--- config.mk ---
export PLATFORM = ihp-sg13g2
export DESIGN_NAME = gen_param_loader
export DESIGN_NICKNAME = d
export VERILOG_FILES = /design/src/rtl/gen_param_loader_pkg.sv /design/src/rtl/gen_param_ctrl.sv /design/src/rtl/gen_param_loader.sv
export SDC_FILE = /design/constraint.sdc
export NUM_CORES = 2
export LEC_CHECK = 0
export ABC_AREA = 1
export BUFFER_PORTS_ARGS = -buffer_cell sg13g2_buf_2
export CORE_MARGIN = 20
export CORE_UTILIZATION = 34
export DETAILED_ROUTE_END_ITERATION = 6
export GPL_TIMING_DRIVEN = 0
export SLEW_MARGIN = 10
export SYNTH_ARGS = -nofsm -noshare
export SYNTH_HDL_FRONTEND = slang
export SYNTH_HIERARCHICAL = 1
export SYNTH_SLANG_ARGS = --single-unit
--- constraint.sdc ---
create_clock -name clk -period 2.1 [get_ports clk]
set_input_delay 0.105 -clock clk [delete_from_list [all_inputs] [get_ports clk]]
set_output_delay 0.105 -clock clk [all_outputs]
set_load 0.005 [all_outputs]
--- src/rtl/gen_param_loader_pkg.sv ---
// Shared definitions for the generator parameter loader.
//
// Holds the generator dimension defaults, the frame length, the segment base
// offsets of each parameter group inside a frame, the loader state encoding
// and the segment select encoding used between the controller and the
// register banks.
package gen_param_loader_pkg;

    // Generator dimension defaults (2-3-9 network).
    localparam int GEN_WIDTH       = 32;
    localparam int GEN_N_INPUT     = 2;
    localparam int GEN_N_NEURON_L2 = 3;
    localparam int GEN_N_NEURON_L3 = 9;

    // Words per frame: two latent inputs, then L2 weights, L2 biases,
    // L3 weights, L3 biases.
    function automatic int calc_n_words(input int n_in, input int n_l2, input int n_l3);
        return 2 + n_in * n_l2 + n_l2 + n_l2 * n_l3 + n_l3;
    endfunction

    localparam int N_WORDS = calc_n_words(GEN_N_INPUT, GEN_N_NEURON_L2, GEN_N_NEURON_L3);
    localparam int CNT_W   = $clog2(N_WORDS);

    // Segment base offsets within a frame at the default dimensions.
    localparam int OFF_A   = 0;
    localparam int OFF_WL2 = OFF_A + 2;
    localparam int OFF_BL2 = OFF_WL2 + GEN_N_INPUT * GEN_N_NEURON_L2;
    localparam int OFF_WL3 = OFF_BL2 + GEN_N_NEURON_L2;
    localparam int OFF_BL3 = OFF_WL3 + GEN_N_NEURON_L2 * GEN_N_NEURON_L3;

    typedef enum logic {
        LOAD = 1'b0,
        HOLD = 1'b1
    } state_e;

    typedef enum logic [2:0] {
        SEG_A   = 3'd0,
        SEG_WL2 = 3'd1,
        SEG_BL2 = 3'd2,
        SEG_WL3 = 3'd3,
        SEG_BL3 = 3'd4
    } seg_e;

endpackage

--- src/rtl/gen_param_ctrl.sv ---
// Frame controller for the generator parameter loader.
//
// Tracks the word position within a frame, checks frame length against
// s_last, and decodes the word position into a segment select plus element
// index for the register banks. Also owns the LOAD/HOLD state.
//
// Ports:
//   clk, rst_n   clock, synchronous active-low reset
//   s_valid      upstream word valid
//   s_last       upstream end-of-frame marker
//   s_ready      loader accepts a word this cycle (registered)
//   frame_done   consumer releases the held parameter set
//   wr_en        write the current word into the bank chosen by seg/idx
//   seg, idx     destination segment and element within that segment
//   state_o      current LOAD/HOLD state (also drives params_valid)
//   err_len      sticky frame-length error
//
// Handshake: a word transfers on a rising edge where s_valid && s_ready.
// s_ready never depends on s_valid; s_valid may be withheld for any number
// of cycles and the word position simply holds.
module gen_param_ctrl
    import gen_param_loader_pkg::*;
#(
    parameter int N_INPUT     = GEN_N_INPUT,
    parameter int N_NEURON_L2 = GEN_N_NEURON_L2,
    parameter int N_NEURON_L3 = GEN_N_NEURON_L3,
    parameter int CW          = $clog2(calc_n_words(N_INPUT, N_NEURON_L2, N_NEURON_L3))
) (
    input  logic          clk,
    input  logic          rst_n,
    input  logic          s_valid,
    input  logic          s_last,
    output logic          s_ready,
    input  logic          frame_done,
    output logic          wr_en,
    output seg_e          seg,
    output logic [CW-1:0] idx,
    output state_e        state_o,
    output logic          err_len
);

    localparam int NW     = calc_n_words(N_INPUT, N_NEURON_L2, N_NEURON_L3);
    localparam int L_WL2  = 2;
    localparam int L_BL2  = L_WL2 + N_INPUT * N_NEURON_L2;
    localparam int L_WL3  = L_BL2 + N_NEURON_L2;
    localparam int L_BL3  = L_WL3 + N_NEURON_L2 * N_NEURON_L3;

    localparam logic [CW-1:0] WL2_C  = CW'(L_WL2);
    localparam logic [CW-1:0] BL2_C  = CW'(L_BL2);
    localparam logic [CW-1:0] WL3_C  = CW'(L_WL3);
    localparam logic [CW-1:0] BL3_C  = CW'(L_BL3);
    localparam logic [CW-1:0] LAST_C = CW'(NW - 1);

    state_e        state_q, state_d;
    logic [CW-1:0] cnt_q, cnt_d;
    logic          ready_q, ready_d;
    logic          err_q, err_d;
    logic          hs;
    logic          last_word;

    assign hs        = s_valid && ready_q;
    assign last_word = (cnt_q == LAST_C);

    always_ff @(posedge clk) begin
        if (!rst_n) begin
            state_q <= LOAD;
            cnt_q   <= '0;
            ready_q <= 1'b0;
            err_q   <= 1'b0;
        end else begin
            state_q <= state_d;
            cnt_q   <= cnt_d;
            ready_q <= ready_d;
            err_q   <= err_d;
        end
    end

    always_comb begin
        state_d = state_q;
        cnt_d   = cnt_q;
        err_d   = err_q;
        wr_en   = 1'b0;
        case (state_q)
            LOAD: begin
                if (hs) begin
                    if (last_word) begin
                        // Final word is always accepted; a missing s_last
                        // only flags the error.
                        wr_en   = 1'b1;
                        cnt_d   = '0;
                        state_d = HOLD;
                        if (!s_last) begin
                            err_d = 1'b1;
                        end
                    end else if (s_last) begin
                        // Early end of frame: drop the word and resync so
                        // the next word is taken as a_1.
                        cnt_d = '0;
                        err_d = 1'b1;
                    end else begin
                        wr_en = 1'b1;
                        cnt_d = cnt_q + 1'b1;
                    end
                end
            end
            HOLD: begin
                if (frame_done) begin
                    state_d = LOAD;
                end
            end
            default: begin
                state_d = LOAD;
                cnt_d   = '0;
            end
        endcase
        // Registered ready: low in reset, low the cycle after the last word,
        // high the cycle after frame_done.
        ready_d = (state_d == LOAD);
    end

    always_comb begin
        seg = SEG_A;
        idx = cnt_q;
        if (cnt_q >= BL3_C) begin
            seg = SEG_BL3;
            idx = cnt_q - BL3_C;
        end else if (cnt_q >= WL3_C) begin
            seg = SEG_WL3;
            idx = cnt_q - WL3_C;
        end else if (cnt_q >= BL2_C) begin
            seg = SEG_BL2;
            idx = cnt_q - BL2_C;
        end else if (cnt_q >= WL2_C) begin
            seg = SEG_WL2;
            idx = cnt_q - WL2_C;
        end
    end

    assign s_ready = ready_q;
    assign state_o = state_q;
    assign err_len = err_q;

endmodule

--- src/rtl/gen_param_loader.sv ---
// Parameter loader feeding the 2-3-9 generator datapath.
//
// Accepts a serial stream of signed WIDTH-bit words and writes each accepted
// word straight into its slot of the latent input, weight and bias registers.
// Once a full frame is in, the set is held stable with params_valid high
// until frame_done.
//
// Ports:
//   clk, rst_n          clock, synchronous active-low reset
//   s_data/s_valid/
//   s_last/s_ready      word stream (valid/ready)
//   a_1, a_2            latent inputs
//   w_L2, b_L2          layer-2 weights / biases, element k at [(k+1)*W-1:k*W]
//   w_L3, b_L3          layer-3 weights / biases, w_L3 element = 3*j + i
//   params_valid        full set loaded and stable
//   frame_done          consumer done with the set; resume loading
//   err_len             sticky frame-length error
module gen_param_loader
    import gen_param_loader_pkg::*;
#(
    parameter int WIDTH       = GEN_WIDTH,
    parameter int N_INPUT     = GEN_N_INPUT,
    parameter int N_NEURON_L2 = GEN_N_NEURON_L2,
    parameter int N_NEURON_L3 = GEN_N_NEURON_L3
) (
    input  logic                                 clk,
    input  logic                                 rst_n,
    input  logic signed [WIDTH-1:0]              s_data,
    input  logic                                 s_valid,
    input  logic                                 s_last,
    output logic                                 s_ready,
    output logic signed [WIDTH-1:0]              a_1,
    output logic signed [WIDTH-1:0]              a_2,
    output logic [N_INPUT*N_NEURON_L2*WIDTH-1:0]     w_L2,
    output logic [N_NEURON_L2*WIDTH-1:0]             b_L2,
    output logic [N_NEURON_L2*N_NEURON_L3*WIDTH-1:0] w_L3,
    output logic [N_NEURON_L3*WIDTH-1:0]             b_L3,
    output logic                                 params_valid,
    input  logic                                 frame_done,
    output logic                                 err_len
);

    localparam int CW      = $clog2(calc_n_words(N_INPUT, N_NEURON_L2, N_NEURON_L3));
    localparam int WL2_B   = N_INPUT * N_NEURON_L2 * WIDTH;
    localparam int BL2_B   = N_NEURON_L2 * WIDTH;
    localparam int WL3_B   = N_NEURON_L2 * N_NEURON_L3 * WIDTH;
    localparam int BL3_B   = N_NEURON_L3 * WIDTH;

    logic          wr_en;
    seg_e          seg;
    logic [CW-1:0] idx;
    state_e        state;

    gen_param_ctrl #(
        .N_INPUT     (N_INPUT),
        .N_NEURON_L2 (N_NEURON_L2),
        .N_NEURON_L3 (N_NEURON_L3),
        .CW          (CW)
    ) u_ctrl (
        .clk        (clk),
        .rst_n      (rst_n),
        .s_valid    (s_valid),
        .s_last     (s_last),
        .s_ready    (s_ready),
        .frame_done (frame_done),
        .wr_en      (wr_en),
        .seg        (seg),
        .idx        (idx),
        .state_o    (state),
        .err_len    (err_len)
    );

    logic [WIDTH-1:0] a_1_q, a_1_d;
    logic [WIDTH-1:0] a_2_q, a_2_d;
    logic [WL2_B-1:0] w_l2_q, w_l2_d;
    logic [BL2_B-1:0] b_l2_q, b_l2_d;
    logic [WL3_B-1:0] w_l3_q, w_l3_d;
    logic [BL3_B-1:0] b_l3_q, b_l3_d;

    always_ff @(posedge clk) begin
        if (!rst_n) begin
            a_1_q  <= '0;
            a_2_q  <= '0;
            w_l2_q <= '0;
            b_l2_q <= '0;
            w_l3_q <= '0;
            b_l3_q <= '0;
        end else begin
            a_1_q  <= a_1_d;
            a_2_q  <= a_2_d;
            w_l2_q <= w_l2_d;
            b_l2_q <= b_l2_d;
            w_l3_q <= w_l3_d;
            b_l3_q <= b_l3_d;
        end
    end

    // Only the addressed element changes; everything else keeps its value,
    // so a resynced partial frame leaves stale data behind until overwritten.
    always_comb begin
        a_1_d  = a_1_q;
        a_2_d  = a_2_q;
        w_l2_d = w_l2_q;
        b_l2_d = b_l2_q;
        w_l3_d = w_l3_q;
        b_l3_d = b_l3_q;
        if (wr_en) begin
            case (seg)
                SEG_A: begin
                    if (idx == '0) begin
                        a_1_d = s_data;
                    end else begin
                        a_2_d = s_data;
                    end
                end
                SEG_WL2: w_l2_d[int'(idx)*WIDTH +: WIDTH] = s_data;
                SEG_BL2: b_l2_d[int'(idx)*WIDTH +: WIDTH] = s_data;
                SEG_WL3: w_l3_d[int'(idx)*WIDTH +: WIDTH] = s_data;
                SEG_BL3: b_l3_d[int'(idx)*WIDTH +: WIDTH] = s_data;
                default: ;
            endcase
        end
    end

    assign a_1          = a_1_q;
    assign a_2          = a_2_q;
    assign w_L2         = w_l2_q;
    assign b_L2         = b_l2_q;
    assign w_L3         = w_l3_q;
    assign b_L3         = b_l3_q;
    assign params_valid = (state == HOLD);

endmodule
# Word level (Yosys, flattened, before mapping)

Cells that the tools add are included.

Add/subtract/negate cells: 6
Order comparisons: 4
Equality and inequality tests: 6
Shifts and indexed selects: 8
Mux-type cells: 25
Bitwise operators: 3
Reduce and logical (&&, ||, !) cells: 12

Operator list:

| kind                      | number |
|---|---|
| $bwmux 864                | 1 |
| $shift 32x33->864 const A | 1 |
| $shiftx 32x33->864        | 1 |
| $bwmux 288                | 1 |
| $shift 32x33->288 const A | 1 |
| $shiftx 32x33->288        | 1 |
| $bwmux 192                | 1 |
| $shift 32x33->192 const A | 1 |
| $shiftx 32x33->192        | 1 |
| $bwmux 96                 | 1 |
| $shift 32x33->96 const A  | 1 |
| $shiftx 32x33->96         | 1 |
| $mux 6                    | 6 |
| $neg 11->33               | 1 |
| $ge 6x4->1 const B        | 2 |
| $sub 6x4->6 const B       | 2 |
| $mux 1                    | 11 |
| $reduce_and 2->1          | 5 |
| $mux 3                    | 3 |
| $add 6x1->6 const B       | 1 |
| $eq 3x2->1 const B        | 2 |
| $eq 6x6->1 const B        | 1 |
| $ge 6x2->1 const B        | 1 |
| $ge 6x6->1 const B        | 1 |
| 13 further kinds          | 16 |

Register bits after elaboration: 1513
Input port bits: 37
Word-level logic and storage cells: 74

# Depth between registers and ports, before layout

Word-level depth: 8
Depth in mapped cells: 25
Mapped depth without buffers: 17

# By module

The synthesis kept the hierarchy.

Modules (own cells, without submodules):

| module           | instances | cells each | area each (µm²) | sequential area each (µm²) |
|---|---|---|---|---|
| gen_param_loader | 1         | 7069       | 121544.6        | 73679.2 |
| gen_param_ctrl   | 1         | 99         | 1213.8          | 440.9 |

# Worst setup path before layout

OpenSTA, ideal clock, no wires.

Kind: register to register
From: register u_ctrl.cnt_q[1]
To: register w_l3_q[377] (netlist: w_L3[377])
Data arrival time: 1.941 ns
Data required time: 1.974 ns
Slack: 0.033 ns
Stages on the path, launching flop included: 24
Period minus slack after synthesis: 2.067 ns
Path through: dfrbpq_1 > nand2_2 > nand2_2 > o21ai_1 > nand2_1 > xnor2_1 > buf_8 > nor2_2 > buf_8 > nand3_1 > buf_2 > nand2_1 > nand2_2 > buf_8 > nor2_2 > buf_4 > nand2_2 > inv_2 > buf_8 > nand2_1 > buf_4 > buf_8 > nor2_1 > nor3_1

Word-level cells in the longest chain between the ends: 8
Elaborated cells on any way between the ends: 26
Classes of those cells: add/sub: 5; order compare: 4; eq/ne: 2; shift: 2; mux: 12; reduce/logical: 1

RTL lines:

| element                                                 | RTL line                | source |
|---|---|---|
| start: declaration                                      | gen_param_ctrl.sv:55    | `logic [CW-1:0] cnt_q, cnt_d;` |
| start signal: assignment                                | gen_param_ctrl.sv:72    | `cnt_q <= cnt_d;` |
| $ge 6x2->1                                              | gen_param_ctrl.sv:133   | `end else if (cnt_q >= WL2_C) begin` |
| $mux 6                                                  | gen_param_ctrl.sv:133   |  |
| $mux 6                                                  | gen_param_ctrl.sv:130   | `end else if (cnt_q >= BL2_C) begin` |
| $mux 6                                                  | gen_param_ctrl.sv:127   | `end else if (cnt_q >= WL3_C) begin` |
| $mux 6 (*)                                              | gen_param_ctrl.sv:124   | `if (cnt_q >= BL3_C) begin` |
| named net idx[0]                                        | gen_param_loader.sv:51  | `logic [CW-1:0] idx;` |
| $neg 11->33 (*)                                         | gen_param_loader.sv:118 | `SEG_WL3: w_l3_d[int'(idx)*WIDTH +: WIDTH] = s_data;` |
| $shiftx 32x33->864 or $shift 32x33->864 (tied branches) | gen_param_loader.sv:118 |  |
| $bwmux 864 (*)                                          | gen_param_loader.sv:118 |  |
| end signal: assignment                                  | gen_param_loader.sv:93  | `w_l3_q <= w_l3_d;` |
| end: declaration                                        | gen_param_loader.sv:77  | `logic [WL3_B-1:0] w_l3_q, w_l3_d;` |

The timed path passes the listed nets; every way through them passes the cells marked *.
A chain may end at the register's enable or synchronous reset.

# Worst setup path after layout

From: register u_ctrl.cnt_q[1]
To: register b_l3_q[81] (netlist: b_L3[81])

Word-level cells in the longest chain between the ends: 8
Elaborated cells on any way between the ends: 26
Classes of those cells: add/sub: 5; order compare: 4; eq/ne: 2; shift: 2; mux: 12; reduce/logical: 1

RTL lines:

| element                                                 | RTL line                | source |
|---|---|---|
| $ge 6x2->1                                              | gen_param_ctrl.sv:133   |  |
| $mux 6                                                  | gen_param_ctrl.sv:133   |  |
| $mux 6                                                  | gen_param_ctrl.sv:130   |  |
| $mux 6                                                  | gen_param_ctrl.sv:127   |  |
| $mux 6 (*)                                              | gen_param_ctrl.sv:124   |  |
| named net idx[0]                                        | gen_param_loader.sv:51  |  |
| $neg 11->33 (*)                                         | gen_param_loader.sv:119 | `SEG_BL3: b_l3_d[int'(idx)*WIDTH +: WIDTH] = s_data;` |
| $shiftx 32x33->288 or $shift 32x33->288 (tied branches) | gen_param_loader.sv:119 |  |
| $bwmux 288 (*)                                          | gen_param_loader.sv:119 |  |
| end signal: assignment                                  | gen_param_loader.sv:94  | `b_l3_q <= b_l3_d;` |
| end: declaration                                        | gen_param_loader.sv:78  | `logic [BL3_B-1:0] b_l3_q, b_l3_d;` |

Marked as above.

==> flow_metrics.py <==
metrics = {
    "timing": {
        "post-route-min-period_ns": 2.884,
        "worst_pin_slew_ns": 1.039,
        "finalCritPeriodShare_pct": 137.3,
        "hold_viol": 0,
        "fin_tns_setup_ns": -809.08,
        "max_slew_margin_pct": 58.55,
        "rsz0062_at_grt": "yes",
        "fanout_violations": 2,
        "setup_ws_ns": -0.7843,
        "holdWs_ns": 0.2668,
        "fmax_mhz": 346.7,
        "clock_skew_ns": 0.07656,
        "setup_viol": 1505,
        "drv_slew": 0,
    },
    "synth": {
        "ys_ff_latch": 1513,
        "synth-main-ff-cell": "dfrbpq_1",
        "synth_warnings": 4,
        "ys_types": 32,
        "ys_seq_area_share_pct": 60.38,
        "synth_cells": 7168,
        "syn_area_um2": 122800,
        "syn-mean-instance-area_um2": 17.13,
    },
    "clocking": {
        "cts.sinks": 1513,
        "numCtsBuffers": 239,
        "clk_latency_ns": 0.51,
        "cts.clk_slew.worst_paths_ns": 0.03,
        "htree_levels": 5,
        "cts_buffer_depth": 4,
        "cts-root-buf": "buf_16",
        "cts_tree": "built",
    },
    "power_and_ir_drop": {
        "leakagePower_nw": 12710,
        "combPwrFrac_pct": 4.7,
        "totalPowerFinal_mw": 68.49,
        "switching_power_mw": 11.89,
        "ir_worst_vdd_mv": 19.82,
        "p_sw_share_pct": 17.36,
        "power.share.clock_pct": 38.2,
        "pwr-share-seq_pct": 57.1,
        "p_per_area_nw_per_um2": 388.3,
        "internal_power_mw": 56.59,
    },
    "die": {
        "die_w_um": 640.9,
        "pin_count": 1544,
        "die_h_um": 640.9,
        "core_um2": 358600,
        "tap_cells": 0,
        "die_area_um2": 410700,
        "std_cell_rows": 158,
        "initial_core_util_pct": 34.23,
    },
    "worst_setup_path": {
        "cpLargestDelayFamily": "buffers and inverters",
        "worstSetupStartpointType": "flop",
        "cp-end-kind": "flop",
        "path_depth": 28,
        "critical_path_buf_inv_count": 14,
        "cp_common_cell": "buf_8",
        "r2r_cells": 28,
        "worstPathRequired_ns": 2.46,
        "critPathKind": "reg2reg",
        "crit_arrival_ns": 3.24,
        "critPathMaxStageDelay_ns": 0.21,
        "worstPathMaxFanout": 8,
        "cp_slowest_cell": "dfrbpq_2",
    },
    "drt": {
        "vias": 69270,
        "drt_first_pass_iters": 7,
        "first_iter_violations": 6320,
        "vias_per_cell": 6.076,
        "post_drt_wl_per_cell_um": 49.20,
        "route.detailed.drc": 0,
        "antenna_left": 0,
        "finalWirelength_mm": 561.0,
    },
    "global_route": {
        "grt_pass1_wl_mm": 717.6,
        "grt_pass1_vias": 65700,
        "antenna_found_initial": 12,
        "grt_max_degree": 17,
        "grt.overflow.total": 0,
        "globalRouteTotalUtil_pct": 16.76,
    },
    "final_layout": {
        "stdcell_area_um2": 176400,
        "post_route_cells_drive_above_1_share_pct": 26.81,
        "final_util_pct": 49.18,
        "syn_to_final_growth_pct": 43.68,
        "nets": 11430,
    },
    "place": {
        "io_buffer_count": 1514,
        "post-dp-hpwl_mm": 459.2,
        "dpl_cell_area_um2": 151900,
        "routabilityCongestion": 0.6455,
    },
    "hold_path": {
        "min_path_cells": 4,
        "hold_class": "in2reg",
    },
    "run": {
        "maxCapViolations": 0,
    },
    "status": {
        "outcome": "finished with violations",
        "violations": "max-fanout violations, negative setup slack",
    },
}
==> cells in the mapped netlist, types with 102 or more instances <==
cell type  number  share of area [%]
a21oi_1       852                6.3
buf_1         294                1.7
buf_2         181                1.3
buf_4         148                1.7
buf_8         102                2.0
dfrbpq_1     1513                 60
inv_1         235                1.0
nand2_1       630                3.7
nand2b_1      124               0.92
nand3_1       161                1.2
nor2_1       1553                9.2
nor3_1        606                4.5
o21ai_1       555                4.1
==> registers in the layout (all words and copies together), names as in the netlist <==
register,count
a_1,32
a_2,32
b_L2,96
b_L3,288
u_ctrl/cnt_q,6
u_ctrl/err_len,1
u_ctrl/s_ready,1
u_ctrl/state_o,1
w_L2,192
w_L3,864
==> final cells by class <==
| class | instances | area, um^2 |
|---|---|---|
| Fill cell | 20400 | 182200 |
| Timing Repair Buffer | 2481 | 27940 |
| Antenna cell | 9 | 48.99 |
| Clock inverter | 3 | 23.59 |
| Sequential cell | 1513 | 74130 |
| Clock buffer | 241 | 10930 |
| Tie cell | 1514 | 10990 |
| Buffer | 713 | 10290 |
| Multi-Input combinational cell | 4650 | 40020 |
| Inverter | 277 | 2009 |
==> worst min-delay path: cells and delay by family <==
family	cells	cell delay (ns)
and+or+nand+nor	2	0.13
buffers and inverters	2	0.49
==> stage by stage <==
stage,std cells,setup WS (ns)
after global routing,11390,-1.030
after floorplan,8679,0.03313
after CTS,11270,-0.7894
after global placement,10190,-1.164
after detailed placement,10800,-2.185
final,11400,-0.7843
==> power by group through the flow <==
stage / sequential, mW / combinational [mW] / clock (mW)
CTS: 39.1 / 2.98 / 25.9
finish: 39.1 / 3.22 / 26.1
global route: 39.1 / 3.43 / 27.0
detailed placement: 39.4 / 2.60 / 0
floorplan: 39.4 / 1.05 / 0
global placement: 39.4 / 2.30 / 0
==> kinds of logic after synthesis <==
group	count (synthesis)	synth area share (%)
AO/OA/AOI/OAI	1414	10.46
XOR/XNOR	7	0.08277
buffers and inverters	1002	8.126
flip-flops	1513	60.38
other	3	0.01774
AND/OR/NAND/NOR	3229	20.93
==> layout by cell type, fill, tap and decap left out, types with 161 or more instances in the layout <==
cell and instances:
buf_8 285, inv_1 204, buf_4 209, nand2_1 563, dfrbpq_1 1509, buf_2 1694
nor2_2 207, buf_16 382, nor2_1 1381, tiehi 1513, nand3_1 161, nor3_1 553
a21oi_1 834, buf_1 817, o21ai_1 555
==> path summary, 6_finish.rpt <==
path	end	start	slack (ns)
max	b_L3[81]$_SDFFE_PN0P_	u_ctrl/cnt_q[1]$_SDFFE_PN0P_	-0.78
min	w_L2[182]$_SDFFE_PN0P_	s_data[22]	0.27
max reg2reg	b_L3[81]$_SDFFE_PN0P_	u_ctrl/cnt_q[1]$_SDFFE_PN0P_	-0.78
min reg2reg	w_L3[482]$_SDFFE_PN0P_	w_L3[482]$_SDFFE_PN0P_	0.29
==> metal layers <==
| metal | GRT usage (%) | wire length, um | share of wire [%] |
|---|---|---|---|
| Metal4 | 2.413 | 45150 | 8.0 |
| Metal5 | 0.1957 | 3144 | 0.56 |
| Metal2 | 36.29 | 247900 | 44 |
| Metal3 | 28.90 | 264800 | 47 |
==> repair_timing <==
item / 4_1_cts / 5_1_grt
hold endpoints to repair: 85 / 42
gates resized for setup: 904 / 543
pin swaps: 114 / 74
setup endpoints to repair: 1504 / 1504
hold buffers: 36 / 12
setup buffers: 199 / 124
Power figures use the tool's default switching activity.
